[src/rtl/fetch_pkg.sv]
// Shared encodings for the instruction fetch stage.
// FSM states for the PC-to-instruction sequencer.
package fetch_pkg;

  localparam logic [2:0] S_IDLE    = 3'd0;
  localparam logic [2:0] S_FETCH0  = 3'd1;
  localparam logic [2:0] S_GAP     = 3'd2;
  localparam logic [2:0] S_FETCH1  = 3'd3;
  localparam logic [2:0] S_PRESENT = 3'd4;

  localparam int FETCH_MAX_BYTES = 2;

endpackage

[src/rtl/fetch_mem_reader.sv]
// Single memory read: registered request, ack capture and timeout.
// done/data/fault are valid only on the capture edge.
module fetch_mem_reader
  import fetch_pkg::*;
#(
  parameter int ADDR_W      = 8,
  parameter int DATA_W      = 8,
  parameter int MEM_TIMEOUT = 16
) (
  input  logic              clk,
  input  logic              reset,
  input  logic              start,
  input  logic [ADDR_W-1:0] addr,
  output logic              done,
  output logic [DATA_W-1:0] data,
  output logic              fault,
  output logic              mem_en,
  output logic [ADDR_W-1:0] mem_addr,
  input  logic              mem_do_ack,
  input  logic [DATA_W-1:0] mem_do
);

  localparam int CNT_W = $clog2(MEM_TIMEOUT + 2);

  logic              mem_en_q;
  logic [ADDR_W-1:0] mem_addr_q;
  logic [CNT_W-1:0]  cnt_q;
  logic              expire;

  // A timeout of zero never expires.
  assign expire = (MEM_TIMEOUT != 0) &&
                  (cnt_q == CNT_W'(MEM_TIMEOUT - 1));

  assign done  = mem_en_q && (mem_do_ack || expire);
  assign fault = mem_en_q && !mem_do_ack && expire;
  assign data  = fault ? '0 : mem_do;

  assign mem_en   = mem_en_q;
  assign mem_addr = mem_addr_q;

  always_ff @(posedge clk) begin
    if (reset) begin
      mem_en_q   <= 1'b0;
      mem_addr_q <= '0;
      cnt_q      <= '0;
    end else if (start) begin
      mem_en_q   <= 1'b1;
      mem_addr_q <= addr;
      cnt_q      <= '0;
    end else if (done) begin
      mem_en_q   <= 1'b0;
    end else if (mem_en_q) begin
      cnt_q      <= cnt_q + CNT_W'(1);
    end
  end

endmodule

[src/rtl/fetch_stage.sv]
// Fetch stage: four-phase PC request in, one or two memory
// reads, instruction presented on the DOR/ack handshake.
module fetch_stage
  import fetch_pkg::*;
#(
  parameter int ADDR_W      = 8,
  parameter int DATA_W      = 8,
  parameter int INSN_BYTES  = 1,
  parameter int MEM_TIMEOUT = 16
) (
  input  logic                         clk,
  input  logic                         reset,
  input  logic                         in_dir,
  input  logic [ADDR_W-1:0]            in_data,
  output logic                         in_ack,
  output logic                         out_dor,
  input  logic                         out_ack,
  output logic [DATA_W*INSN_BYTES-1:0] out_data,
  output logic                         out_fault,
  output logic                         mem_en,
  output logic                         mem_burst_en,
  output logic [ADDR_W-1:0]            mem_addr,
  output logic [DATA_W-1:0]            mem_di,
  input  logic                         mem_do_ack,
  input  logic [DATA_W-1:0]            mem_do
);

  localparam int OUT_W = DATA_W * INSN_BYTES;

  logic [2:0]        state_q, state_d;
  logic [ADDR_W-1:0] pc_q, pc_d;
  logic              in_ack_q, in_ack_d;
  logic              pend_q, pend_d;
  logic [OUT_W-1:0]  insn_q, insn_d;
  logic              flt_q, flt_d;
  logic              dor_q, dor_d;
  logic              ofl_q, ofl_d;
  logic [OUT_W-1:0]  odat_q, odat_d;

  logic              rd_done;
  logic              rd_fault;
  logic [DATA_W-1:0] rd_data;
  logic [ADDR_W-1:0] rd_addr;

  // The second read is launched from GAP, so its address is PC+1.
  assign rd_addr = (state_q == S_GAP) ? pc_q + ADDR_W'(1) : pc_q;

  fetch_mem_reader #(
    .ADDR_W      (ADDR_W),
    .DATA_W      (DATA_W),
    .MEM_TIMEOUT (MEM_TIMEOUT)
  ) u_rd (
    .clk        (clk),
    .reset      (reset),
    .start      (pend_q),
    .addr       (rd_addr),
    .done       (rd_done),
    .data       (rd_data),
    .fault      (rd_fault),
    .mem_en     (mem_en),
    .mem_addr   (mem_addr),
    .mem_do_ack (mem_do_ack),
    .mem_do     (mem_do)
  );

  always_comb begin
    state_d  = state_q;
    pc_d     = pc_q;
    in_ack_d = in_ack_q;
    pend_d   = pend_q;
    insn_d   = insn_q;
    flt_d    = flt_q;
    dor_d    = dor_q;
    ofl_d    = ofl_q;
    odat_d   = odat_q;
    if (!in_dir) in_ack_d = 1'b0;
    unique case (state_q)
      S_IDLE: begin
        if (in_dir && !in_ack_q) begin
          pc_d     = in_data;
          in_ack_d = 1'b1;
          pend_d   = 1'b1;
          flt_d    = 1'b0;
          state_d  = S_FETCH0;
        end
      end
      S_FETCH0, S_FETCH1: begin
        pend_d = 1'b0;
        if (rd_done) begin
          state_d = S_PRESENT;
          if (rd_fault) begin
            insn_d = '0;
            flt_d  = 1'b1;
          end else if (state_q == S_FETCH1) begin
            insn_d = OUT_W'({rd_data, insn_q[DATA_W-1:0]});
          end else begin
            insn_d = OUT_W'(rd_data);
            if (INSN_BYTES == 2) begin
              state_d = S_GAP;
              pend_d  = 1'b1;
            end
          end
        end
      end
      S_GAP: begin
        pend_d  = 1'b0;
        state_d = S_FETCH1;
      end
      S_PRESENT: begin
        if (!dor_q) begin
          dor_d  = 1'b1;
          odat_d = insn_q;
          ofl_d  = flt_q;
        end else if (out_ack) begin
          dor_d   = 1'b0;
          ofl_d   = 1'b0;
          state_d = S_IDLE;
        end
      end
      default: state_d = S_IDLE;
    endcase
  end

  always_ff @(posedge clk) begin
    if (reset) begin
      state_q  <= S_IDLE;
      pc_q     <= '0;
      in_ack_q <= 1'b0;
      pend_q   <= 1'b0;
      insn_q   <= '0;
      flt_q    <= 1'b0;
      dor_q    <= 1'b0;
      ofl_q    <= 1'b0;
      odat_q   <= '0;
    end else begin
      state_q  <= state_d;
      pc_q     <= pc_d;
      in_ack_q <= in_ack_d;
      pend_q   <= pend_d;
      insn_q   <= insn_d;
      flt_q    <= flt_d;
      dor_q    <= dor_d;
      ofl_q    <= ofl_d;
      odat_q   <= odat_d;
    end
  end

  assign in_ack       = in_ack_q;
  assign out_dor      = dor_q;
  assign out_fault    = ofl_q;
  assign out_data     = odat_q;
  assign mem_burst_en = 1'b0;
  assign mem_di       = '0;

endmodule

[config.mk]
export PLATFORM = asap7
export DESIGN_NAME = fetch_stage
export DESIGN_NICKNAME = d
export VERILOG_FILES = /design/src/rtl/fetch_pkg.sv /design/src/rtl/fetch_mem_reader.sv /design/src/rtl/fetch_stage.sv
export SDC_FILE = /design/constraint.sdc
export NUM_CORES = 1
export LEC_CHECK = 0
export BUFFER_PORTS_ARGS = -buffer_cell BUFx2_ASAP7_75t_R
export CAP_MARGIN = 20
export CORE_AREA = 2.5 2.5 10.2 10.4
export CORNER = BC
export CTS_CLUSTER_DIAMETER = 20
export DETAILED_ROUTE_END_ITERATION = 7
export DIE_AREA = 0 0 12.7 12.9
export PLACE_DENSITY_LB_ADDON = 0.3
export SLEW_MARGIN = 15
export SYNTH_ARGS = -nofsm -noshare
export SYNTH_HDL_FRONTEND = slang
export SYNTH_SLANG_ARGS = --single-unit
[constraint.sdc]
# times in ps, capacitances in fF
create_clock -name clk -period 196 [get_ports clk]
set_input_delay 9.8 -clock clk [delete_from_list [all_inputs] [get_ports clk]]
set_output_delay 9.8 -clock clk [all_outputs]
set_load 1 [all_outputs]
==> results of run 1 <==
-- power groups by stage --
stage | sequential, mW | combinational, mW | clock [mW]
2_1_floorplan | 0.393 | 0.0708 | 0
3_3_place_gp | 0.394 | 0.0854 | 0
3_5_place_dp | 0.394 | 0.0862 | 0
4_1_cts | 0.381 | 0.0951 | 0.183
5_1_grt | 0.382 | 0.102 | 0.193
6_report | 0.381 | 0.0956 | 0.180
-- cell type report --
class                           instances  share of cell area
Inverter                               30              0.0346
Clock buffer                            5             0.00961
Timing Repair Buffer                   72               0.144
Tap cell                               56              0.0430
Sequential cell                        46               0.354
Clock inverter                          3             0.00807
Tie cell                                9              0.0104
Multi-Input combinational cell        147               0.397
-- flip-flops by register name, indices dropped and copies added (netlist names) --
signal / flops
pend_q: 1
insn_q: 8
state_q: 3
flt_q: 1
in_ack: 1
out_data: 8
u_rd.cnt_q: 5
u_rd.mem_en: 1
u_rd.mem_addr: 8
out_fault: 1
out_dor: 1
pc_q: 8
-- critical path: stages (launching register included) --
cell	delay (ps)
DFFHQNx1_ASAP7_75t_R	60
NAND2x2_ASAP7_75t_R	16
OR3x1_ASAP7_75t_R	27
BUFx3_ASAP7_75t_R	25
NAND2x1_ASAP7_75t_R	12
OA211x2_ASAP7_75t_R	21
-- metrics by stage --
step | total power [mW] | setup WS, ps | hold slack [ps] | std cells
2_1_floorplan | 0.464 | 22.0 | 15.8 | 256
3_3_place_gp | 0.480 | 27.6 | 32.4 | 338
3_5_place_dp | 0.480 | 26.4 | 32.6 | 338
4_1_cts | 0.659 | 25.0 | 0.651 | 367
5_1_grt | 0.677 | 16.7 | 1.26 | 368
6_report | 0.656 | 20.9 | 3.64 | 368
-- path summary, 6_finish.rpt --
kind                      start       endpoint  slack (ps)
setup reg to reg     state_q[2]        pc_q[0]          21
hold / removal        mem_do[7]      insn_q[7]           4
hold reg to reg   u_rd.cnt_q[3]  u_rd.cnt_q[3]          37
setup / recovery     state_q[2]        pc_q[0]          21
-- per-layer routing --
layer,up-vias,track usage,routed length [µm],share of wire
M7,-,0,0,0
M3,110,0.0935,288,0.46
M6,0,0,0,0
M2,1185,0.100,249,0.40
M4,24,0.0256,66,0.11
M1,953,-,-,-
M5,0,0.0146,24,0.038
-- cells in the final DEF, fill, tap and decap left out, types with 2 or more instances in the layout --
cell and count:
OR3x1_ASAP7_75t_R 9, AND2x2_ASAP7_75t_R 16, BUFx2_ASAP7_75t_R 67, AND3x1_ASAP7_75t_R 6, OR4x1_ASAP7_75t_R 3, NOR2x1_ASAP7_75t_R 15, XOR2x2_ASAP7_75t_R 2, OA21x2_ASAP7_75t_R 4
OAI21x1_ASAP7_75t_R 6, INVx1_ASAP7_75t_R 30, DFFHQNx1_ASAP7_75t_R 46, AO21x1_ASAP7_75t_R 11, INVx6_ASAP7_75t_R 2, TIELOx1_ASAP7_75t_R 9, OA211x2_ASAP7_75t_R 26, NAND2x1_ASAP7_75t_R 24
AOI21x1_ASAP7_75t_R 3, BUFx3_ASAP7_75t_R 9, AND5x1_ASAP7_75t_R 8, AO32x1_ASAP7_75t_R 4
-- cells by family (layout without fill, tap and decap cells) --
kind of cell	count (synthesis)	in the layout
AOI/OAI and AO/OA	58	58
xor gates and xnor gates	2	2
buffers and inverters	54	110
DFF	46	46
other	1	9
and+or+nand+nor	87	87
==> impl_metrics.json, run 1 <==
{
  "run_status": "completed",
  "vias_cell": 6.17,
  "synth-adder-area-share": 0,
  "netlist_top_cells_area": "DFFHQNx1_ASAP7_75t_R, OA211x2_ASAP7_75t_R, NAND2x1_ASAP7_75t_R",
  "fp.dieW_um": 12.7,
  "detail-route-antenna-nets": 0,
  "placementRows": 28,
  "clock_path_buffers": 2,
  "power.internal_uw": 467,
  "worst-endpoint-required_ps": 230,
  "flow.area_growth_from_synthesis_pct": 19.5,
  "port_buffers": 40,
  "final_layout_size_suffix_gt1_frac": 0.429,
  "timing.max_cap.violations": 0,
  "grt_pass1_vias": 2148,
  "setup_crit_end_kind": "flop",
  "layout.nets": 332,
  "cts.clk_slew.worst_paths_ps": 35,
  "gp_congestion": 0.537,
  "p_sw_uw": 189,
  "remaining_drc_errors": 0,
  "postLayoutCellArea_um2": 37.9,
  "die_footprint_um2": 164,
  "yosys_warnings": 1,
  "synth_largest_type_area_fraction": 0.422,
  "path_max_fanout": 16,
  "power.static_leakage_nw": 24.2,
  "die_outline_height_um": 12.9,
  "synth-xor-area-share": 0.0101,
  "detailed_place.area_um2": 35.7,
  "slew_viol_final": 0,
  "synthesis.area_um2": 31.8,
  "finalCoreUtilization": 0.659,
  "area_occupied_by_multi_input_gates_um2": 15.1,
  "core_area_um2": 57.6,
  "post-dp-hpwl_um": 486,
  "synthMostInstantiatedCell": "DFFHQNx1_ASAP7_75t_R",
  "postRouteWirelength_um": 627,
  "grt_usage": 0.0481,
  "clock_sink_count": 46,
  "first_pass_iters": 4,
  "starting_utilization_of_the_core_area": 0.552,
  "p_per_cell_area_nw_per_um2": 17300,
  "numCtsBuffers": 5,
  "clock_tree.htree_level_count": 2,
  "number_of_distinct_library_cells_after_synthesis": 31,
  "postCtsSetupBuffers": 0,
  "n_antenna_cell": 0,
  "ys_async_sr_fraction": 0,
  "start_kind": "flop",
  "num_vias": 2272,
  "timing.hold.worst_path_depth": 4,
  "holdCritPathClass": "in -> reg",
  "cts-hold-fix-buffers": 21,
  "cts_root_buf": "BUFx2_ASAP7_75t_R",
  "syn-instance-count": 248,
  "grt_remaining_overflow": 0,
  "post-synth-top-area-cell": "DFFHQNx1_ASAP7_75t_R",
  "grt_pass1_wl_um": 1040,
  "io-pin-count": 50,
  "ys_seq_area_frac": 0.422,
  "average_footprint_of_a_synthesized_cell_um2": 0.128,
  "critical_path_at_ps": 209,
  "grt_start_max_net_pins": 19,
  "cts_tree": "done",
  "synth-compound-area-share": 0.208,
  "synthTopCellsByCount": "DFFHQNx1_ASAP7_75t_R, INVx1_ASAP7_75t_R, OA211x2_ASAP7_75t_R, NAND2x1_ASAP7_75t_R, BUFx2_ASAP7_75t_R",
  "worst_skew_pair.late_latency_ps": 43,
  "vdd_ir_drop_max_mv": 4.78,
  "grt_setup_unrepaired": "no",
  "timing.final.crit_share": 0.893,
  "ys_ff_latch": 46,
  "dominantRegCellSynth": "DFFHQNx1_ASAP7_75t_R",
  "worstSetupPathType": "reg -> reg",
  "cts.repair.resized": 0,
  "swShare": 0.289,
  "drtIter0Drc": 79,
  "final.setup_skew_ps": 4.47,
  "avgRoutedWirePerCell_um": 1.70,
  "synthSimpleGateAreaFrac": 0.257,
  "final.fill_count": 329,
  "share_of_power_burned_in_the_clock_network": 0.274,
  "fin_setup_tns_ps": 0,
  "tightest_slew_ps": 81.7,
  "max_clock_freq_ghz": 5.71,
  "seqCellArea_um2": 13.4,
  "r2r.worst_path.cells": 5,
  "slew-limit-headroom": 0.745,
  "sequentialPowerShare": 0.580,
  "number_of_setup_violations_in_the_final_report": 0,
  "finalHoldViolCount": 0,
  "comb_power_share": 0.146,
  "synth_comb_area_leader": "simple AND/OR/NAND/NOR gates",
  "min_cycle_time_layout_ps": 175
}
(Power assumes the default switching activity.)
==> inputs of run 2 (changes only) <==
ABC_AREA = 0   (was default)
CORE_AREA = 2.5 2.5 10.3 10.5   (was 2.5 2.5 10.2 10.4)
DIE_AREA = 0 0 12.8 13   (was 0 0 12.7 12.9)
SYNTH_HIERARCHICAL = 1   (was default)
SYNTH_MINIMUM_KEEP_SIZE = 0   (was default)
==> impl_metrics.json, run 2 <==
{
  "run_status": "complete, but fails checks",
  "failed_checks": "setup timing",
  "cts_tree": "done",
  "layout.nets": 369,
  "final.setup_skew_ps": 3.65,
  "yosys_warnings": 33,
  "tightest_slew_ps": 103,
  "path_max_fanout": 8,
  "number_of_setup_violations_in_the_final_report": 8,
  "sequentialPowerShare": 0.547,
  "worst-endpoint-required_ps": 226,
  "flow.area_growth_from_synthesis_pct": 22.7,
  "slew_viol_final": 0,
  "num_vias": 2405,
  "clock_sink_count": 46,
  "critical_path_at_ps": 234,
  "synthTopCellsByCount": "INVx1_ASAP7_75t_R, DFFHQNx1_ASAP7_75t_R, NAND2x1_ASAP7_75t_R, OA211x2_ASAP7_75t_R, BUFx2_ASAP7_75t_R",
  "holdCritPathClass": "in -> reg",
  "grt_pass1_wl_um": 1030,
  "timing.max_cap.violations": 0,
  "starting_utilization_of_the_core_area": 0.566,
  "grt_usage": 0.0472,
  "most_common_cell_after_layout_fill_and_taps_aside": "BUFx2_ASAP7_75t_R",
  "drtIter0Drc": 39,
  "grt_setup_unrepaired": "yes",
  "setup_crit_end_kind": "flop",
  "endpoint_worst_hold": "insn_q[6]",
  "post-dp-hpwl_um": 481,
  "grt_remaining_overflow": 0,
  "mostFrequentLayoutCells": "BUFx2_ASAP7_75t_R, INVx1_ASAP7_75t_R, DFFHQNx1_ASAP7_75t_R, NAND2x1_ASAP7_75t_R, OA211x2_ASAP7_75t_R",
  "postRouteWirelength_um": 646,
  "reg2reg_launch_point": "u_rd/cnt_q[1]",
  "reg2reg_slack_ps": -7,
  "first_pass_iters": 4,
  "number_of_distinct_library_cells_after_synthesis": 30,
  "comb_power_share": 0.221,
  "p_sw_uw": 212,
  "cts_root_buf": "BUFx2_ASAP7_75t_R",
  "final.fill_count": 339,
  "timing.final.crit_share": 1.04,
  "fp.dieW_um": 12.8,
  "final_layout_size_suffix_gt1_frac": 0.473,
  "ys_ff_latch": 46,
  "start_kind": "flop",
  "timing.hold.worst_path_depth": 5,
  "worstSetupPathType": "reg -> reg",
  "share_of_power_burned_in_the_clock_network": 0.232,
  "p_per_cell_area_nw_per_um2": 18400,
  "synthMostInstantiatedCell": "INVx1_ASAP7_75t_R",
  "cts.clk_slew.worst_paths_ps": 32,
  "max_clock_freq_ghz": 4.92,
  "netlist_top_cells_area": "DFFHQNx1_ASAP7_75t_R, OA211x2_ASAP7_75t_R, NAND2x1_ASAP7_75t_R",
  "gp_congestion": 0.524,
  "design_power_total_uw": 744,
  "die_outline_height_um": 13,
  "power.internal_uw": 532,
  "ys_async_sr_fraction": 0,
  "core_area_um2": 58.4,
  "port_buffers": 40,
  "power.static_leakage_nw": 27.2,
  "placementRows": 28,
  "slew-limit-headroom": 0.678,
  "synthesis.area_um2": 33.0,
  "swShare": 0.285,
  "crit_start": "u_rd/cnt_q[1]",
  "remaining_drc_errors": 0,
  "detail-route-antenna-nets": 0,
  "clock_path_buffers": 2,
  "grt_start_max_net_pins": 23,
  "clock_tree.htree_level_count": 2,
  "n_antenna_cell": 0,
  "average_footprint_of_a_synthesized_cell_um2": 0.125,
  "dominantRegCellSynth": "DFFHQNx1_ASAP7_75t_R",
  "synth_largest_type_area_fraction": 0.406,
  "io-pin-count": 50,
  "dp_cells": 372,
  "avgRoutedWirePerCell_um": 1.60,
  "post-synth-top-area-cell": "DFFHQNx1_ASAP7_75t_R",
  "postLayoutSetupSlackWorst_ps": -7.39,
  "syn-instance-count": 265,
  "worstHoldStart": "mem_do[6]",
  "cell_count_final_fillers_out": 405,
  "worst_skew_pair.late_latency_ps": 41,
  "ys_seq_area_frac": 0.406,
  "min_cycle_time_layout_ps": 203,
  "finalHoldViolCount": 0,
  "die_footprint_um2": 166,
  "vias_cell": 5.94,
  "grt_pass1_vias": 2249,
  "place_worst_setup_slack_ps": -12.4,
  "numCtsBuffers": 5,
  "r2r.worst_path.cells": 7,
  "worst_r2r_endpoint": "insn_q[4]",
  "vdd_ir_drop_max_mv": 3.93
}
## run 2: cell types whose count changed after synthesis, moves of 4 or more
cell / change
AOI21x1_ASAP7_75t_R: +7
OR2x2_ASAP7_75t_R: +7
NAND2x1_ASAP7_75t_R: +5
OR3x1_ASAP7_75t_R: +4
AND2x2_ASAP7_75t_R: -4
INVx1_ASAP7_75t_R: +19
XOR2x2_ASAP7_75t_R: +4
NOR2x1_ASAP7_75t_R: -9
AO21x1_ASAP7_75t_R: -7
AND5x1_ASAP7_75t_R: -8
## run 2: layout make-up
| class | count | area (µm²) | share of cell area |
|---|---|---|---|
| Timing Repair Buffer | 88 | 6.79 | 0.168 |
| Sequential cell | 46 | 13.4 | 0.331 |
| Inverter | 49 | 2.16 | 0.0532 |
| Clock inverter | 2 | 0.146 | 0.00360 |
| Clock buffer | 6 | 0.481 | 0.0119 |
| Tie cell | 9 | 0.394 | 0.00971 |
| Multi-Input combinational cell | 149 | 15.5 | 0.383 |
| Tap cell | 56 | 1.63 | 0.0403 |
## run 2: how the worst max path moves through the flow
stage,cells after the start,to,slack (ps)
2_1_floorplan,9,insn_q[5],-55
3_3_place_gp,8,insn_q[6],-9
3_5_place_dp,8,insn_q[5],-12
4_1_cts,7,insn_q[3],-7
5_1_grt,7,insn_q[7],-12
6_report,7,insn_q[4],-7
## run 2: power by group through the flow
| stage | Sequential (mW) | Combinational [mW] | Clock, mW |
|---|---|---|---|
| final | 0.407 | 0.164 | 0.173 |
| after global routing | 0.409 | 0.173 | 0.184 |
| after CTS | 0.407 | 0.164 | 0.174 |
| after detailed placement | 0.421 | 0.153 | 0 |
| after global placement | 0.421 | 0.152 | 0 |
| after floorplan | 0.421 | 0.124 | 0 |
## run 2: cell families (layout without fill, tap and decap cells)
| logic type | Yosys count | count (layout) | share of synthesized area |
|---|---|---|---|
| buffers and inverters | 70 | 145 | 0.126 |
| xor gates and xnor gates | 7 | 7 | 0.0340 |
| other | 1 | 9 | 0.00132 |
| and+or+nand+nor | 87 | 88 | 0.241 |
| AOI/OAI and AO/OA | 54 | 54 | 0.192 |
| DFF | 46 | 46 | 0.406 |
## run 2: per-layer routing
layer / track usage / wire length, µm / up-vias
M7: 0 / 0 / -
M6: 0 / 0 / 0
M5: 0.0182 / 35 / 0
M4: 0.0245 / 63 / 35
M3: 0.0893 / 300 / 110
M2: 0.0984 / 247 / 1249
M1: - / - / 1011
## run 2: repair_timing
item / in CTS / in global routing
pin swaps: 6 / 8
endpoints found under the setup margin: 8 / 8
gates cloned: 1 / 0
hold buffers: 21 / 1
setup buffers: 2 / 0
resized for setup: 0 / 1
endpoints found under the hold margin: 19 / 1
## run 2: metrics by stage
step	util	instance area (µm²)	hold WS [ps]	setup TNS [ps]
2_1_floorplan	-	33.4	4.60	-352
3_3_place_gp	0.651	38.0	32.2	-64.5
3_5_place_dp	0.651	38.0	32.4	-84.9
4_1_cts	0.693	40.4	1.01	-57.9
5_1_grt	0.694	40.5	0.120	-87.2
6_report	0.694	40.5	0.757	-54.8
## run 2: worst max-delay path, stage by stage, from the launching register on
cell and delay [ps]:
DFFHQNx1_ASAP7_75t_R 43, OR4x2_ASAP7_75t_R 33, OR4x2_ASAP7_75t_R 31, INVx2_ASAP7_75t_R 8
OAI21x1_ASAP7_75t_R 9, OR3x2_ASAP7_75t_R 33, OR3x1_ASAP7_75t_R 25, AOI21x1_ASAP7_75t_R 8
==> inputs of run 3 (changes only) <==
CORE_AREA = 1.5 1.5 9.2 9.4   (was 2.5 2.5 10.3 10.5)
DIE_AREA = 0 0 10.7 10.9   (was 0 0 12.8 13)
HOLD_SLACK_MARGIN = 15.0   (was default)
SYNTH_HIERARCHICAL = default   (was 1)
SYNTH_MINIMUM_KEEP_SIZE = default   (was 0)
==> impl_metrics.json, run 3 (synthesis results as in run 1) <==
{
  "core_area_um2": 58.0,
  "final_layout_size_suffix_gt1_frac": 0.457,
  "grt_setup_unrepaired": "no",
  "area_occupied_by_multi_input_gates_um2": 15.1,
  "path_max_fanout": 16,
  "finalHoldViolCount": 0,
  "postLayoutSetupSlackWorst_ps": 13.3,
  "slew-limit-headroom": 0.820,
  "place_worst_setup_slack_ps": 25.5,
  "fp.dieW_um": 10.7,
  "flow.area_growth_from_synthesis_pct": 23.8,
  "critical_path_at_ps": 216,
  "holdCritPathClass": "in -> reg",
  "cts_tree": "done",
  "drtIter0Drc": 55,
  "port_buffers": 40,
  "design_power_total_uw": 702,
  "gp_congestion": 0.496,
  "max_clock_freq_ghz": 5.47,
  "first_pass_iters": 2,
  "n_antenna_cell": 0,
  "grt_start_max_net_pins": 36,
  "cts.clk_slew.worst_paths_ps": 28,
  "grt_pass1_vias": 2223,
  "vias_cell": 6.15,
  "worst-endpoint-required_ps": 229,
  "grt_usage": 0.0611,
  "cts-hold-fix-buffers": 41,
  "tightest_slew_ps": 57.6,
  "post-dp-hpwl_um": 415,
  "clock_path_buffers": 2,
  "clock_sink_count": 46,
  "postCtsSetupBuffers": 0,
  "power.static_leakage_nw": 25.0,
  "clock_tree.htree_level_count": 2,
  "setup_crit_end_kind": "flop",
  "most_common_cell_after_layout_fill_and_taps_aside": "BUFx2_ASAP7_75t_R",
  "avgRoutedWirePerCell_um": 1.49,
  "worst_skew_pair.late_latency_ps": 40,
  "vdd_ir_drop_max_mv": 4.97,
  "starting_utilization_of_the_core_area": 0.548,
  "timing.max_cap.violations": 0,
  "layout.nets": 349,
  "number_of_setup_violations_in_the_final_report": 0,
  "worstSetupPathType": "reg -> reg",
  "numCtsBuffers": 5,
  "postRouteWirelength_um": 574,
  "final.fill_count": 324,
  "slew_viol_final": 0,
  "cts_root_buf": "BUFx2_ASAP7_75t_R",
  "remaining_drc_errors": 0,
  "die_footprint_um2": 117,
  "run_status": "completed",
  "start_kind": "flop",
  "seqCellArea_um2": 13.4,
  "placementRows": 28,
  "die_outline_height_um": 10.9,
  "grt_pass1_wl_um": 955,
  "fin_setup_tns_ps": 0,
  "num_vias": 2362,
  "p_per_cell_area_nw_per_um2": 17900,
  "timing.final.crit_share": 0.932,
  "hold_slack_ps": 15.6,
  "cts.repair.resized": 0,
  "io-pin-count": 50,
  "detail-route-antenna-nets": 0,
  "grt_remaining_overflow": 0,
  "mostFrequentLayoutCells": "BUFx2_ASAP7_75t_R, DFFHQNx1_ASAP7_75t_R, INVx1_ASAP7_75t_R, OA211x2_ASAP7_75t_R, NAND2x1_ASAP7_75t_R",
  "final.setup_skew_ps": 3.69,
  "min_cycle_time_layout_ps": 183
}
[run 3: cell count changes in the layout (fill, tap and decap cells not counted), sizes merged, moves of 3 or more]
| cell | before | now |
|---|---|---|
| INV | 51 | 30 |
| NOR2 | 6 | 15 |
| AND5 | 0 | 8 |
| AO21 | 4 | 11 |
| AOI21 | 10 | 3 |
| OR3 | 16 | 9 |
| OR2 | 8 | 2 |
| NAND2 | 30 | 25 |
| AND2 | 12 | 16 |
| XOR2 | 6 | 2 |
| AO32 | 1 | 4 |
| OR4 | 7 | 4 |
[run 3: through the flow]
stage	instances	area (µm²)	utilization
6_report	384	39.3	0.678
5_1_grt	384	39.3	0.678
4_1_cts	384	39.3	0.678
3_5_place_dp	336	35.5	0.612
3_3_place_gp	336	35.5	0.612
2_1_floorplan	256	32.1	-
[run 3: power breakdown]
group / internal (mW) / switching [mW]
registers: 0.368 / 0.0127
logic: 0.0573 / 0.0486
clock network: 0.104 / 0.111
total: 0.530 / 0.172
[run 3: cell type report]
cell class	instances	share of cell area
multi-input cells	147	0.383
inverters	30	0.0334
repair buffers	89	0.170
clock buffers	7	0.0211
well taps	56	0.0415
flip-flops and latches	46	0.341
tie cells	9	0.0100
[run 3: metal layers]
layer | global-route usage | routed length [µm] | up-vias
M6 | 0 | 0 | 0
M7 | 0 | 0 | -
M1 | - | - | 986
M4 | 0.0180 | 45 | 37
M3 | 0.114 | 260 | 120
M2 | 0.143 | 238 | 1219
M5 | 0.0234 | 30 | 0
[run 3: worst paths after layout]
check / depth (start not counted) / slack [ps] / end / start
setup / recovery: 6 / 13 / pc_q[1] / state_q[2]
hold / removal: 5 / 16 / u_rd.mem_en / reset
setup reg to reg: 6 / 13 / pc_q[1] / state_q[2]
hold reg to reg: 1 / 37 / u_rd.cnt_q[3] / u_rd.cnt_q[3]
[run 3: worst max-delay path: stages (launching register included)]
cell,delay (ps)
DFFHQNx1_ASAP7_75t_R,59
NAND2x2_ASAP7_75t_R,16
OR3x1_ASAP7_75t_R,27
BUFx3_ASAP7_75t_R,26
NAND2x1_ASAP7_75t_R,12
OA211x2_ASAP7_75t_R,20
BUFx2_ASAP7_75t_R,13
